**src/rtl/top_result_accumulator_if.sv**
```systemverilog
// Handshake bundle for top_result_accumulator: top start, result-word stream and aggregated record.
// The outOverflow signal exists only when TOP_ACC_OVERFLOW_DETECT_EN is defined.
interface top_result_accumulator_if #(
    parameter int SUM_WIDTH    = 64,
    parameter int PCOEFF_WIDTH = 32,
    parameter int COUNT_WIDTH  = 32
);
    logic                    startTop;
    logic [COUNT_WIDTH-1:0]  expectedCount;
    logic                    topReady;
    logic                    inValid;
    logic                    inReady;
    logic [63:0]             inData;
    logic                    outValid;
    logic                    outReady;
    logic [SUM_WIDTH-1:0]    outSum;
    logic [PCOEFF_WIDTH-1:0] outPcoeff;
    logic [COUNT_WIDTH-1:0]  outCount;
`ifdef TOP_ACC_OVERFLOW_DETECT_EN
    logic                    outOverflow;
`endif

    modport slave (
        input  startTop, expectedCount, inValid, inData, outReady,
        output topReady, inReady, outValid, outSum, outPcoeff, outCount
`ifdef TOP_ACC_OVERFLOW_DETECT_EN
        , output outOverflow
`endif
    );

    modport master (
        output startTop, expectedCount, inValid, inData, outReady,
        input  topReady, inReady, outValid, outSum, outPcoeff, outCount
`ifdef TOP_ACC_OVERFLOW_DETECT_EN
        , input outOverflow
`endif
    );
endinterface

```
**src/rtl/top_result_accumulator.sv**
```systemverilog
// Sums one top's result words ({pcoeffCount[15:0], summedData[47:0]}) into a single record.
// Define TOP_ACC_OVERFLOW_DETECT_EN to add the sticky outOverflow flag.
module top_result_accumulator #(
    parameter int SUM_WIDTH    = 64,
    parameter int PCOEFF_WIDTH = 32,
    parameter int COUNT_WIDTH  = 32
) (
    input  logic clock,
    input  logic resetn,
    top_result_accumulator_if.slave bus
);
    localparam logic [1:0] S_IDLE  = 2'd0;
    localparam logic [1:0] S_ACCUM = 2'd1;
    localparam logic [1:0] S_EMIT  = 2'd2;

    logic [1:0]              r_state;
    logic [SUM_WIDTH-1:0]    r_sum;
    logic [PCOEFF_WIDTH-1:0] r_pcoeff;
    logic [COUNT_WIDTH-1:0]  r_expected;
    logic [COUNT_WIDTH-1:0]  r_received;

    logic                    w_wordAccept;
    logic                    w_lastWord;
    logic [SUM_WIDTH-1:0]    w_sumAdd;
    logic [PCOEFF_WIDTH-1:0] w_pcoeffAdd;
    logic [SUM_WIDTH-1:0]    w_sumNext;
    logic [PCOEFF_WIDTH-1:0] w_pcoeffNext;

    assign w_wordAccept = (r_state == S_ACCUM) && bus.inValid;
    assign w_lastWord   = w_wordAccept && ((r_received + COUNT_WIDTH'(1)) == r_expected);
    assign w_sumAdd     = SUM_WIDTH'(bus.inData[47:0]);
    assign w_pcoeffAdd  = PCOEFF_WIDTH'(bus.inData[63:48]);

`ifdef TOP_ACC_OVERFLOW_DETECT_EN
    logic w_sumCarry;
    logic w_pcoeffCarry;
    logic r_overflow;

    assign {w_sumCarry, w_sumNext}       = {1'b0, r_sum} + {1'b0, w_sumAdd};
    assign {w_pcoeffCarry, w_pcoeffNext} = {1'b0, r_pcoeff} + {1'b0, w_pcoeffAdd};

    // Sticky across the whole top; only a newly accepted top clears it.
    always_ff @(posedge clock or negedge resetn) begin
        if (!resetn) begin
            r_overflow <= 1'b0;
        end else if ((r_state == S_IDLE) && bus.startTop) begin
            r_overflow <= 1'b0;
        end else if (w_wordAccept && (w_sumCarry || w_pcoeffCarry)) begin
            r_overflow <= 1'b1;
        end
    end

    assign bus.outOverflow = r_overflow;
`else
    assign w_sumNext    = r_sum + w_sumAdd;
    assign w_pcoeffNext = r_pcoeff + w_pcoeffAdd;
`endif

    always_ff @(posedge clock or negedge resetn) begin
        if (!resetn) begin
            r_state    <= S_IDLE;
            r_sum      <= '0;
            r_pcoeff   <= '0;
            r_expected <= '0;
            r_received <= '0;
        end else begin
            case (r_state)
                S_IDLE: begin
                    if (bus.startTop) begin
                        r_expected <= bus.expectedCount;
                        r_sum      <= '0;
                        r_pcoeff   <= '0;
                        r_received <= '0;
                        r_state    <= (bus.expectedCount == '0) ? S_EMIT : S_ACCUM;
                    end
                end
                S_ACCUM: begin
                    if (w_wordAccept) begin
                        r_sum      <= w_sumNext;
                        r_pcoeff   <= w_pcoeffNext;
                        r_received <= r_received + COUNT_WIDTH'(1);
                        if (w_lastWord) begin
                            r_state <= S_EMIT;
                        end
                    end
                end
                S_EMIT: begin
                    if (bus.outReady) begin
                        r_state <= S_IDLE;
                    end
                end
                default: r_state <= S_IDLE;
            endcase
        end
    end

    // Handshake outputs decode from state alone; the record is the live accumulator.
    assign bus.topReady  = (r_state == S_IDLE);
    assign bus.inReady   = (r_state == S_ACCUM);
    assign bus.outValid  = (r_state == S_EMIT);
    assign bus.outSum    = r_sum;
    assign bus.outPcoeff = r_pcoeff;
    assign bus.outCount  = r_received;
endmodule

```
**src/flat_wrapper.sv**
```systemverilog
// flat-port wrapper written by rule: the top's interface ports become plain ports
module top_result_accumulator_flat 
#(
    parameter int SUM_WIDTH    = 64,
    parameter int PCOEFF_WIDTH = 32,
    parameter int COUNT_WIDTH  = 32
)
  (clock, resetn, bus_startTop, bus_expectedCount, bus_inValid, bus_inData, bus_outReady, bus_topReady, bus_inReady, bus_outValid, bus_outSum, bus_outPcoeff, bus_outCount);
  top_result_accumulator_if #(.SUM_WIDTH(SUM_WIDTH), .PCOEFF_WIDTH(PCOEFF_WIDTH), .COUNT_WIDTH(COUNT_WIDTH)) bus_i ();
  input  logic clock;
  input  logic resetn;
  input wire logic [$bits(bus_i.startTop)-1:0] bus_startTop;
  input wire logic [$bits(bus_i.expectedCount)-1:0] bus_expectedCount;
  input wire logic [$bits(bus_i.inValid)-1:0] bus_inValid;
  input wire logic [$bits(bus_i.inData)-1:0] bus_inData;
  input wire logic [$bits(bus_i.outReady)-1:0] bus_outReady;
  output wire logic [$bits(bus_i.topReady)-1:0] bus_topReady;
  output wire logic [$bits(bus_i.inReady)-1:0] bus_inReady;
  output wire logic [$bits(bus_i.outValid)-1:0] bus_outValid;
  output wire logic [$bits(bus_i.outSum)-1:0] bus_outSum;
  output wire logic [$bits(bus_i.outPcoeff)-1:0] bus_outPcoeff;
  output wire logic [$bits(bus_i.outCount)-1:0] bus_outCount;
  assign bus_i.startTop = bus_startTop;
  assign bus_i.expectedCount = bus_expectedCount;
  assign bus_i.inValid = bus_inValid;
  assign bus_i.inData = bus_inData;
  assign bus_i.outReady = bus_outReady;
  assign bus_topReady = bus_i.topReady;
  assign bus_inReady = bus_i.inReady;
  assign bus_outValid = bus_i.outValid;
  assign bus_outSum = bus_i.outSum;
  assign bus_outPcoeff = bus_i.outPcoeff;
  assign bus_outCount = bus_i.outCount;
  top_result_accumulator #(.SUM_WIDTH(SUM_WIDTH), .PCOEFF_WIDTH(PCOEFF_WIDTH), .COUNT_WIDTH(COUNT_WIDTH)) u_core (.clock(clock), .resetn(resetn), .bus(bus_i));
endmodule
```
**config.mk**
```make
export PLATFORM = ihp-sg13g2
export DESIGN_NAME = top_result_accumulator_flat
export DESIGN_NICKNAME = d
export VERILOG_FILES = /design/src/rtl/top_result_accumulator_if.sv /design/src/rtl/top_result_accumulator.sv /design/src/flat_wrapper.sv
export SDC_FILE = /design/constraint.sdc
export NUM_CORES = 1
export LEC_CHECK = 0
export ABC_AREA = 1
export BUFFER_PORTS_ARGS = -buffer_cell sg13g2_buf_2
export CORE_ASPECT_RATIO = 0.5
export CORE_MARGIN = 20
export CORE_UTILIZATION = 55
export CTS_BUF_LIST = sg13g2_buf_2 sg13g2_buf_4 sg13g2_buf_8
export CTS_CLUSTER_DIAMETER = 60
export DETAILED_ROUTE_END_ITERATION = 12
export PLACE_DENSITY = 0.81
export SLEW_MARGIN = 15
export SYNTH_ARGS = -nofsm -noshare
export SYNTH_HDL_FRONTEND = slang
export SYNTH_SLANG_ARGS = --single-unit
```
**constraint.sdc**
```tcl
create_clock -name clock -period 6.81 [get_ports clock]
set_input_delay 0.681 -clock clock [delete_from_list [all_inputs] [get_ports clock]]
set_output_delay 0.681 -clock clock [all_outputs]
set_load 0.1 [all_outputs]
```
Yosys cells after proc, flatten, opt, wreduce, memory -nomap -nowiden

Index checks and enable logic that the tools add are counted.

Flip-flop bits (word level): 162
Latch bits: 0
RAM bits: 0
ROM bits: 0
Input bits: 101
Output and inout bits: 131
Word-level logic and storage cells: 37
Memories kept: 0

Add/subtract/negate cells: 3
$mul: 0
Divide/modulo/power cells: 0
Magnitude comparators: 0
Eq/ne operators: 7
Shifts and indexed selects: 0
Muxes and demuxes: 14
Bitwise gates (word level): 0
Reductions and logical operators: 8

Operators with widths:

| operator                                               | number |
|---|---|
| 2-to-1 mux 64 bit                                      | 2 |
| case mux 32 bit (2 select lines)                       | 2 |
| case mux 64 bit (2 select lines)                       | 1 |
| 2-to-1 mux 32 bit                                      | 3 |
| adder 64 x 48 -> 64 bit                                | 1 |
| adder 32 x 1 -> 32 bit (second input constant)         | 1 |
| adder 32 x 16 -> 32 bit                                | 1 |
| == test 32 bit                                         | 1 |
| zero test 32 bit                                       | 1 |
| 2-to-1 mux 2 bit                                       | 5 |
| case mux 2 bit (3 select lines)                        | 1 |
| inequality test 2 x 1 -> 1 bit (second input constant) | 2 |
| inequality test 2 bit (second input constant)          | 2 |
| AND reduction 4 bit                                    | 1 |
| AND reduction 3 bit                                    | 1 |
| == test 2 x 1 -> 1 bit (second input constant)         | 1 |
| == test 2 bit (second input constant)                  | 1 |
| logical AND 1 bit                                      | 2 |
| zero test 2 bit                                        | 1 |
| AND reduction 2 bit                                    | 1 |
| nonzero test 2 bit                                     | 1 |

Depth between registers and ports, before layout

Gate-level depths: netlist of the first run.

Word-level depth: 6
Mapped depth: 41

Worst setup path after synthesis of the first run

Ideal clock, no wire load.

Kind: register -> register
Start: register u_core.r_received[0], in the netlist u_core.bus.outCount[0]
End: register u_core.r_state[1]
Library setup time: 0.118 ns
Arrival: 3.482 ns
Required time: 6.692 ns
Slack: 3.210 ns
Stages on the path, launching flop included: 30
Period minus slack after synthesis: 3.600 ns
Cells stage by stage: dfrbpq_1 -> buf_8 -> nand3_1 -> nor2_2 -> nand3_1 -> nor3_2 -> nand2_2 -> nor2_2 -> nand2_2 -> nor2_2 -> inv_2 -> nor2_2 -> inv_2 -> nor2_2 -> and2_2 -> nand4_1 -> nand3b_1 -> nor2_2 -> nand3_1 -> nor2_2 -> nand4_1 -> nor2_2 -> nand2_2 -> nor2_2 -> nand2_1 -> xor2_1 -> xor2_1 -> nand3_1 -> a21oi_2 -> and3_1

Word-level cells in the longest chain between the ends: 5

RTL lines:

| what                                            | line                         | text |
|---|---|---|
| from (decl)                                     | top_result_accumulator.sv:20 | `logic [COUNT_WIDTH-1:0] r_received;` |
| from (signal assigned)                          | top_result_accumulator.sv:81 | `r_received <= r_received + COUNT_WIDTH'(1);` |
| adder 32 x 1 -> 32 bit                          | top_result_accumulator.sv:30 | `assign w_lastWord = w_wordAccept && ((r_received + COUNT_WIDTH'(1)) == r_expected);` |
| == test 32 bit                                  | top_result_accumulator.sv:30 |  |
| logical AND 1 bit                               | top_result_accumulator.sv:30 |  |
| inequality test 2 x 1 -> 1 bit (no source line) | --                           |  |
| AND reduction 4 bit (no source line)            | --                           |  |
| to (signal assigned)                            | top_result_accumulator.sv:74 | `r_state <= (bus.expectedCount == '0) ? S_EMIT : S_ACCUM;` |
| to (decl)                                       | top_result_accumulator.sv:16 | `logic [1:0] r_state;` |

Every way passes these cells.
A chain may end at the register's enable or synchronous reset.

Worst setup path in the final report of the first run

Ends and elaborated chain as after synthesis.

==> results of run 1 <==
## Yosys cell counts, types with 2 or more instances
library cell    n  area (sq um)
o21ai_1       160          1452
nand3_1        49         444.5
nand2_2        20         217.7
nor2_1        155          1125
nor4_1         13         141.5
a221oi_1        6         87.09
inv_1         200          1089
nand2b_1       35         317.5
and2_1         19         172.4
nor2_2         11         119.8
nand2_1       223          1618
dfrbpq_1      162          7936
xnor2_1        41         595.1
nor3_1         19         172.4
and3_1          3         38.10
a21o_1          7         88.91
nand4_1         8         87.09
buf_1          28         203.2
mux2_1         32         580.6
nor2b_1        17         154.2
a21oi_1       124          1125
nand3b_1        3         38.10
a21oi_2         2         29.03
inv_2           3         21.77
nor3_2          3         48.99
xor2_1         26         377.4
nand2b_2        2         29.03
buf_8           2         47.17
## layout make-up
type | count | share of cell area (%)
flip-flops and latches | 162 | 36.22
multi-input cells | 983 | 41.61
repair buffers | 298 | 11.78
inverters | 203 | 5.067
clock inverters | 2 | 0.04968
clock buffers | 49 | 5.274
## worst max path at each step
stage	to	slack, ps	depth (start not counted)
final	u_core.r_state[1]$_DFFE_PN0P_	3090	28
after global placement	u_core.bus.outSum[63]$_DFFE_PN0P_	3090	39
after CTS	u_core.r_state[1]$_DFFE_PN0P_	3120	28
after floorplan	u_core.r_state[1]$_DFFE_PN0P_	3210	29
after detailed placement	u_core.bus.outSum[59]$_DFFE_PN0P_	2930	39
after global routing	u_core.r_state[1]$_DFFE_PN0P_	2720	28
## state kept, by name, summed over array words and instances (netlist names)
| register | cells |
|---|---|
| u_core.bus.outCount | 32 |
| u_core.bus.outPcoeff | 32 |
| u_core.bus.outSum | 64 |
| u_core.r_expected | 32 |
| u_core.r_state | 2 |
## cell families (layout without fill, tap and decap cells)
group | Yosys count | in the layout | share of synthesized area (%)
AO/OA/AOI/OAI | 300 | 300 | 15.14
XOR/XNOR | 67 | 67 | 5.275
buffers and inverters | 235 | 552 | 7.508
flip-flops | 162 | 162 | 43.04
multiplexers | 32 | 32 | 3.149
AND/OR/NAND/NOR | 584 | 584 | 25.88
## through the flow
step	power [uW]	utilization, %
after floorplan	3300	-
after global placement	3688	64.28
after detailed placement	3741	64.28
after CTS	4573	67.90
after global routing	4788	67.90
final	4562	67.90
## where the power goes
| part | switching [uW] | internal [uW] |
|---|---|---|
| clock | 293 | 527 |
| sequential | 165 | 1700 |
| combinational | 1370 | 512 |
| total | 1820 | 2740 |
## routing by layer
layer	GRT usage (%)	vias to the layer above	wire (um)
Metal1	-	5214	-
Metal2	31.21	4575	24850
Metal3	13.56	359	14570
Metal4	0.3457	3	1985
Metal5	0	-	15
## worst min-delay path, stage by stage (launching register included)
cell	delay (ps)
dfrbpq_1	180
a21oi_1	50
a21oi_1	30
==> impl_metrics.json, run 1 <==
{
  "numClockSinks": 162,
  "syn-cell-area_sq_mm": 0.01844,
  "worstPathRequired_ps": 6990,
  "setup_tns_ps": 0,
  "initial_utilization_pct": 57.13,
  "r2r-end": "u_core.r_state[1]$_DFFE_PN0P_",
  "cp-startpoint": "u_core.bus.outCount[0]$_DFFE_PN0P_",
  "end_kind": "flop",
  "violations": "fanout limit",
  "die_width_um": 298.9,
  "timing.hold.ws_ps": 298.6,
  "drv_fanout": 1,
  "whs_endpoint": "u_core.bus.outSum[60]$_DFFE_PN0P_",
  "r2r_setup_slack_ps": 3090,
  "dpl_cell_area_sq_mm": 0.02075,
  "place_congestion": 0.5249,
  "die_area_sq_mm": 0.05066,
  "start_kind": "flop",
  "ant_nets": 0,
  "layout_commonest_cell": "buf_2",
  "drt_iter0_markers": 514,
  "cts-hold-fix-buffers": 0,
  "vdd_drop_max_mv": 3.516,
  "syn_inst": 1380,
  "worstHoldStart": "u_core.bus.outSum[60]$_DFFE_PN0P_",
  "wl_mm": 41.42,
  "core_area_sq_mm": 0.03227,
  "clock_latency_ps": 310,
  "timing.slew.headroom_pct": 86.69,
  "slew_violations": 0,
  "max_stage_delay_ps": 270,
  "worst_clock_skew_ps": 6.579,
  "fp-row-count": 33,
  "drv_cap": 0,
  "antenna_found_initial": 0,
  "wl_per_cell_um": 24.41,
  "ioPinCount": 232,
  "stdcell_count": 1697,
  "ys.flop_type": "dfrbpq_1",
  "finalCritPeriodShare_pct": 54.63,
  "grt_max_degree": 17,
  "grt_usage_pct": 10.74,
  "antenna_cells": 0,
  "dieHeight_um": 169.5,
  "max_freq_mhz": 268.8,
  "r2r_cells": 28,
  "cts_buffers": 49,
  "io_buffers": 231,
  "place_hpwl_mm": 33.33,
  "r2r_start": "u_core.bus.outCount[0]$_DFFE_PN0P_",
  "leakage_uw": 0.7778,
  "fillCellCount": 1634,
  "setup_ws_ps": 3090,
  "cts.repair.resized": 0,
  "status": "finished with violations",
  "htree_levels": 5,
  "arrival_ps": 3900,
  "placed_cells": 1646,
  "crit_path_top_delay_cell": "dfrbpq_1",
  "powerDensity_mw_per_mm2": 208.2,
  "final_cell_mix": "buf_2 (231), nand2_1 (223), inv_1 (202), dfrbpq_1 (162), o21ai_1 (160)",
  "hold_viol": 0,
  "final_cell_area_sq_mm": 0.02191,
  "rsz0062_at_grt": "no",
  "worstHoldPathType": "flop to flop",
  "synth.avg_cell_area_sq_um": 13.36,
  "post-route-min-period_ps": 3720,
  "worst-setup-path-type": "flop to flop",
  "ys_seq_elements": 162,
  "pre_cts_slack_ps": 2926,
  "synth_seq_area_share_pct": 43.04,
  "crit_top_cell": "nor2_2",
  "cp_top_family": "simple AND/OR/NAND/NOR gates",
  "fin_nets": 1798,
  "seqCellArea_sq_mm": 0.007936,
  "multi_input_area_sq_mm": 0.009117,
  "area_delta_synth_final_pct": 18.84,
  "cts-root-buf": "buf_8",
  "drt-pass1-iter-count": 4,
  "syn-num-nets": 1481,
  "via_count": 10150,
  "clk_path_buf_depth": 3,
  "tap_cells": 0,
  "cp_max_fo": 7,
  "grt_overflow": 0,
  "cts_tree": "built",
  "grt_pass1_wl_mm": 65.83,
  "layout-drive-gt1-share_pct": 19.03,
  "whs_path_depth": 2,
  "clkSlewWorstSetupHoldPaths_ps": 30,
  "setup_viol": 0,
  "drc": 0,
  "synth_cell_type_count": 35,
  "critPathBufInv": 2,
  "vias_per_cell": 5.982,
  "cts_setup_buffers": 0,
  "grt_pass1_vias": 9854,
  "tightest_slew_ps": 333.7,
  "yosysWarningCount": 1
}
(Power assumes the default switching activity.)
==> run 2: changes to the inputs <==
--- a/config.mk
+++ b/config.mk
@@ -9,11 +9,11 @@
 export BUFFER_PORTS_ARGS = -buffer_cell sg13g2_buf_2
 export CORE_ASPECT_RATIO = 0.5
 export CORE_MARGIN = 20
-export CORE_UTILIZATION = 55
+export CORE_UTILIZATION = 52
 export CTS_BUF_LIST = sg13g2_buf_2 sg13g2_buf_4 sg13g2_buf_8
 export CTS_CLUSTER_DIAMETER = 60
 export DETAILED_ROUTE_END_ITERATION = 12
-export PLACE_DENSITY = 0.81
+export PLACE_DENSITY = 0.8
 export SLEW_MARGIN = 15
 export SYNTH_ARGS = -nofsm -noshare
 export SYNTH_HDL_FRONTEND = slang
==> constraint.sdc (replaced) <==
create_clock -name clock -period 3.2 [get_ports clock]
set_input_delay 0.32 -clock clock [delete_from_list [all_inputs] [get_ports clock]]
set_output_delay 0.32 -clock clock [all_outputs]
set_load 0.1 [all_outputs]
==> run 2 against run 1 <==
  * The flow finishes with violations (fanout limit, setup timing)
  * First-iteration DRC count is 1.4% lower
  * Non-clock buffer count grew 69
  * Routed wire length increased by 2.3%
  * Combinational power is 120% higher
  * Sequential power increased by 110%
  * Power rose by 120%
  * Cell area rose by 3.1%
==> impl_metrics.json, run 2 (synthesis results as in run 1) <==
{
  "status": "finished with violations",
  "violations": "fanout limit, setup timing",
  "grt_pass1_vias": 9771,
  "tightest_slew_ps": 449.8,
  "worstPathRequired_ps": 3380,
  "antenna_found_initial": 0,
  "seqCellArea_sq_mm": 0.007945,
  "setup_tns_ps": -6.256,
  "stdcell_count": 1767,
  "initial_utilization_pct": 53.95,
  "wl_metal4_mm": 2.151,
  "wl_mm": 42.38,
  "largest_register_ffs": 64,
  "timing.slew.headroom_pct": 82.06,
  "clkSlewWorstSetupHoldPaths_ps": 30,
  "clk_path_buf_depth": 3,
  "max_stage_delay_ps": 190,
  "clock_latency_ps": 300,
  "crit_top_cell": "nor2_2",
  "post-route-min-period_ps": 3206,
  "layout_commonest_cell": "buf_2",
  "vias_per_cell": 5.849,
  "drt-pass1-iter-count": 5,
  "final_cell_mix": "buf_2 (235), inv_1 (202), nand2_1 (201), o21ai_1 (160), dfrbpq_1 (157)",
  "antenna_cells": 0,
  "finalCritPeriodShare_pct": 100.2,
  "place_congestion": 0.5077,
  "fillCellCount": 1784,
  "rsz0062_at_grt": "yes",
  "slew_violations": 0,
  "hold_viol": 0,
  "worstHoldPathType": "input port to flop",
  "worst_clock_skew_ps": 7.324,
  "setup_viol": 1,
  "place_hpwl_mm": 33.52,
  "metal2_length_mm": 25.00,
  "multi_input_area_sq_mm": 0.009266,
  "ioPinCount": 232,
  "htree_levels": 5,
  "leakage_uw": 0.8508,
  "powerDensity_mw_per_mm2": 437.0,
  "fp-row-count": 34,
  "start_kind": "flop",
  "drt_iter0_markers": 507,
  "grt_max_degree": 17,
  "setup_ws_ps": -6.256,
  "finalPower_uw": 9872,
  "die_width_um": 306.3,
  "pre_cts_slack_ps": -145.2,
  "placed_cells": 1666,
  "dieHeight_um": 173.2,
  "wl_metal3_mm": 15.22,
  "core_area_sq_mm": 0.03418,
  "grt_pass1_wl_mm": 64.92,
  "grt_usage_pct": 10.03,
  "numClockSinks": 162,
  "area_delta_synth_final_pct": 22.53,
  "drc": 0,
  "die_area_sq_mm": 0.05304,
  "drv_fanout": 1,
  "vdd_drop_max_mv": 14.12,
  "cts_tree": "built",
  "layout-drive-gt1-share_pct": 20.83,
  "ant_nets": 0,
  "arrival_ps": 3390,
  "wl_per_cell_um": 23.98,
  "io_buffers": 231,
  "worst-setup-path-type": "flop to flop",
  "fin_nets": 1867,
  "max_freq_mhz": 311.9,
  "tap_cells": 0,
  "cts_buffers": 49,
  "drv_cap": 0,
  "crit_path_top_delay_cell": "dfrbpq_2",
  "cts-root-buf": "buf_8",
  "grt_overflow": 0,
  "end_kind": "flop",
  "cp_max_fo": 3,
  "via_count": 10340
}
## run 2: through the flow
step	cell area, sq um	hold slack, ps	util [%]
after global routing	22590	191.1	66.11
after CTS	22100	188.9	64.66
after floorplan	18450	307.3	-
final	22590	218.2	66.11
after global placement	20900	283.5	61.15
after detailed placement	20900	293.3	61.15
## run 2: final cells by class
cell class	count	area share, %
Inverter	203	4.915
Sequential cell	162	35.17
Clock inverter	2	0.04819
Multi-Input combinational cell	983	41.01
Timing Repair Buffer	367	13.70
Clock buffer	50	5.156
## run 2: routing by layer
layer	up-vias	global-route usage [%]	share of wire (%)
Metal4	2	0.5067	5.1
Metal5	-	0	0.019
Metal3	303	13.23	36
Metal1	5356	-	-
Metal2	4674	28.05	59
## run 2: path summary, 6_finish.rpt
path	from	endpoint	slack, ps	cells past startpoint
max	u_core.bus.outCount[2]$_DFFE_PN0P_	u_core.r_state[1]$_DFFE_PN0P_	-6	28
min	bus_expectedCount[22]	u_core.r_expected[22]$_DFFE_PN0P_	220	2
max reg2reg	u_core.bus.outCount[2]$_DFFE_PN0P_	u_core.r_state[1]$_DFFE_PN0P_	-6	28
min reg2reg	u_core.bus.outPcoeff[0]$_DFFE_PN0P_	u_core.bus.outPcoeff[0]$_DFFE_PN0P_	300	2
max in group asynchronous	resetn	u_core.r_expected[21]$_DFFE_PN0P_	2020	5
min in group asynchronous	resetn	u_core.bus.outSum[33]$_DFFE_PN0P_	250	1
## run 2: what timing repair did
action | in CTS | in global routing
setup buffers | 2 | 47
resized for setup | 1 | 36
pin swaps | 0 | 38
setup endpoints to repair | 4 | 31
endpoints found under the hold margin | 0 | 0
hold buffers | 0 | 0
## run 2: critical path: cells and delay by family (launching register included)
family          cells  cell delay (ps)
compound gates      1               80
xor+xnor            2              270
buf+inv             2               80
flops               1              190
simple gates       23             2460
## run 2: where the power goes
group,switching [uW],internal [uW]
registers,341,3620
clock network,632,1130
logic,2980,1180
total,3950,5920
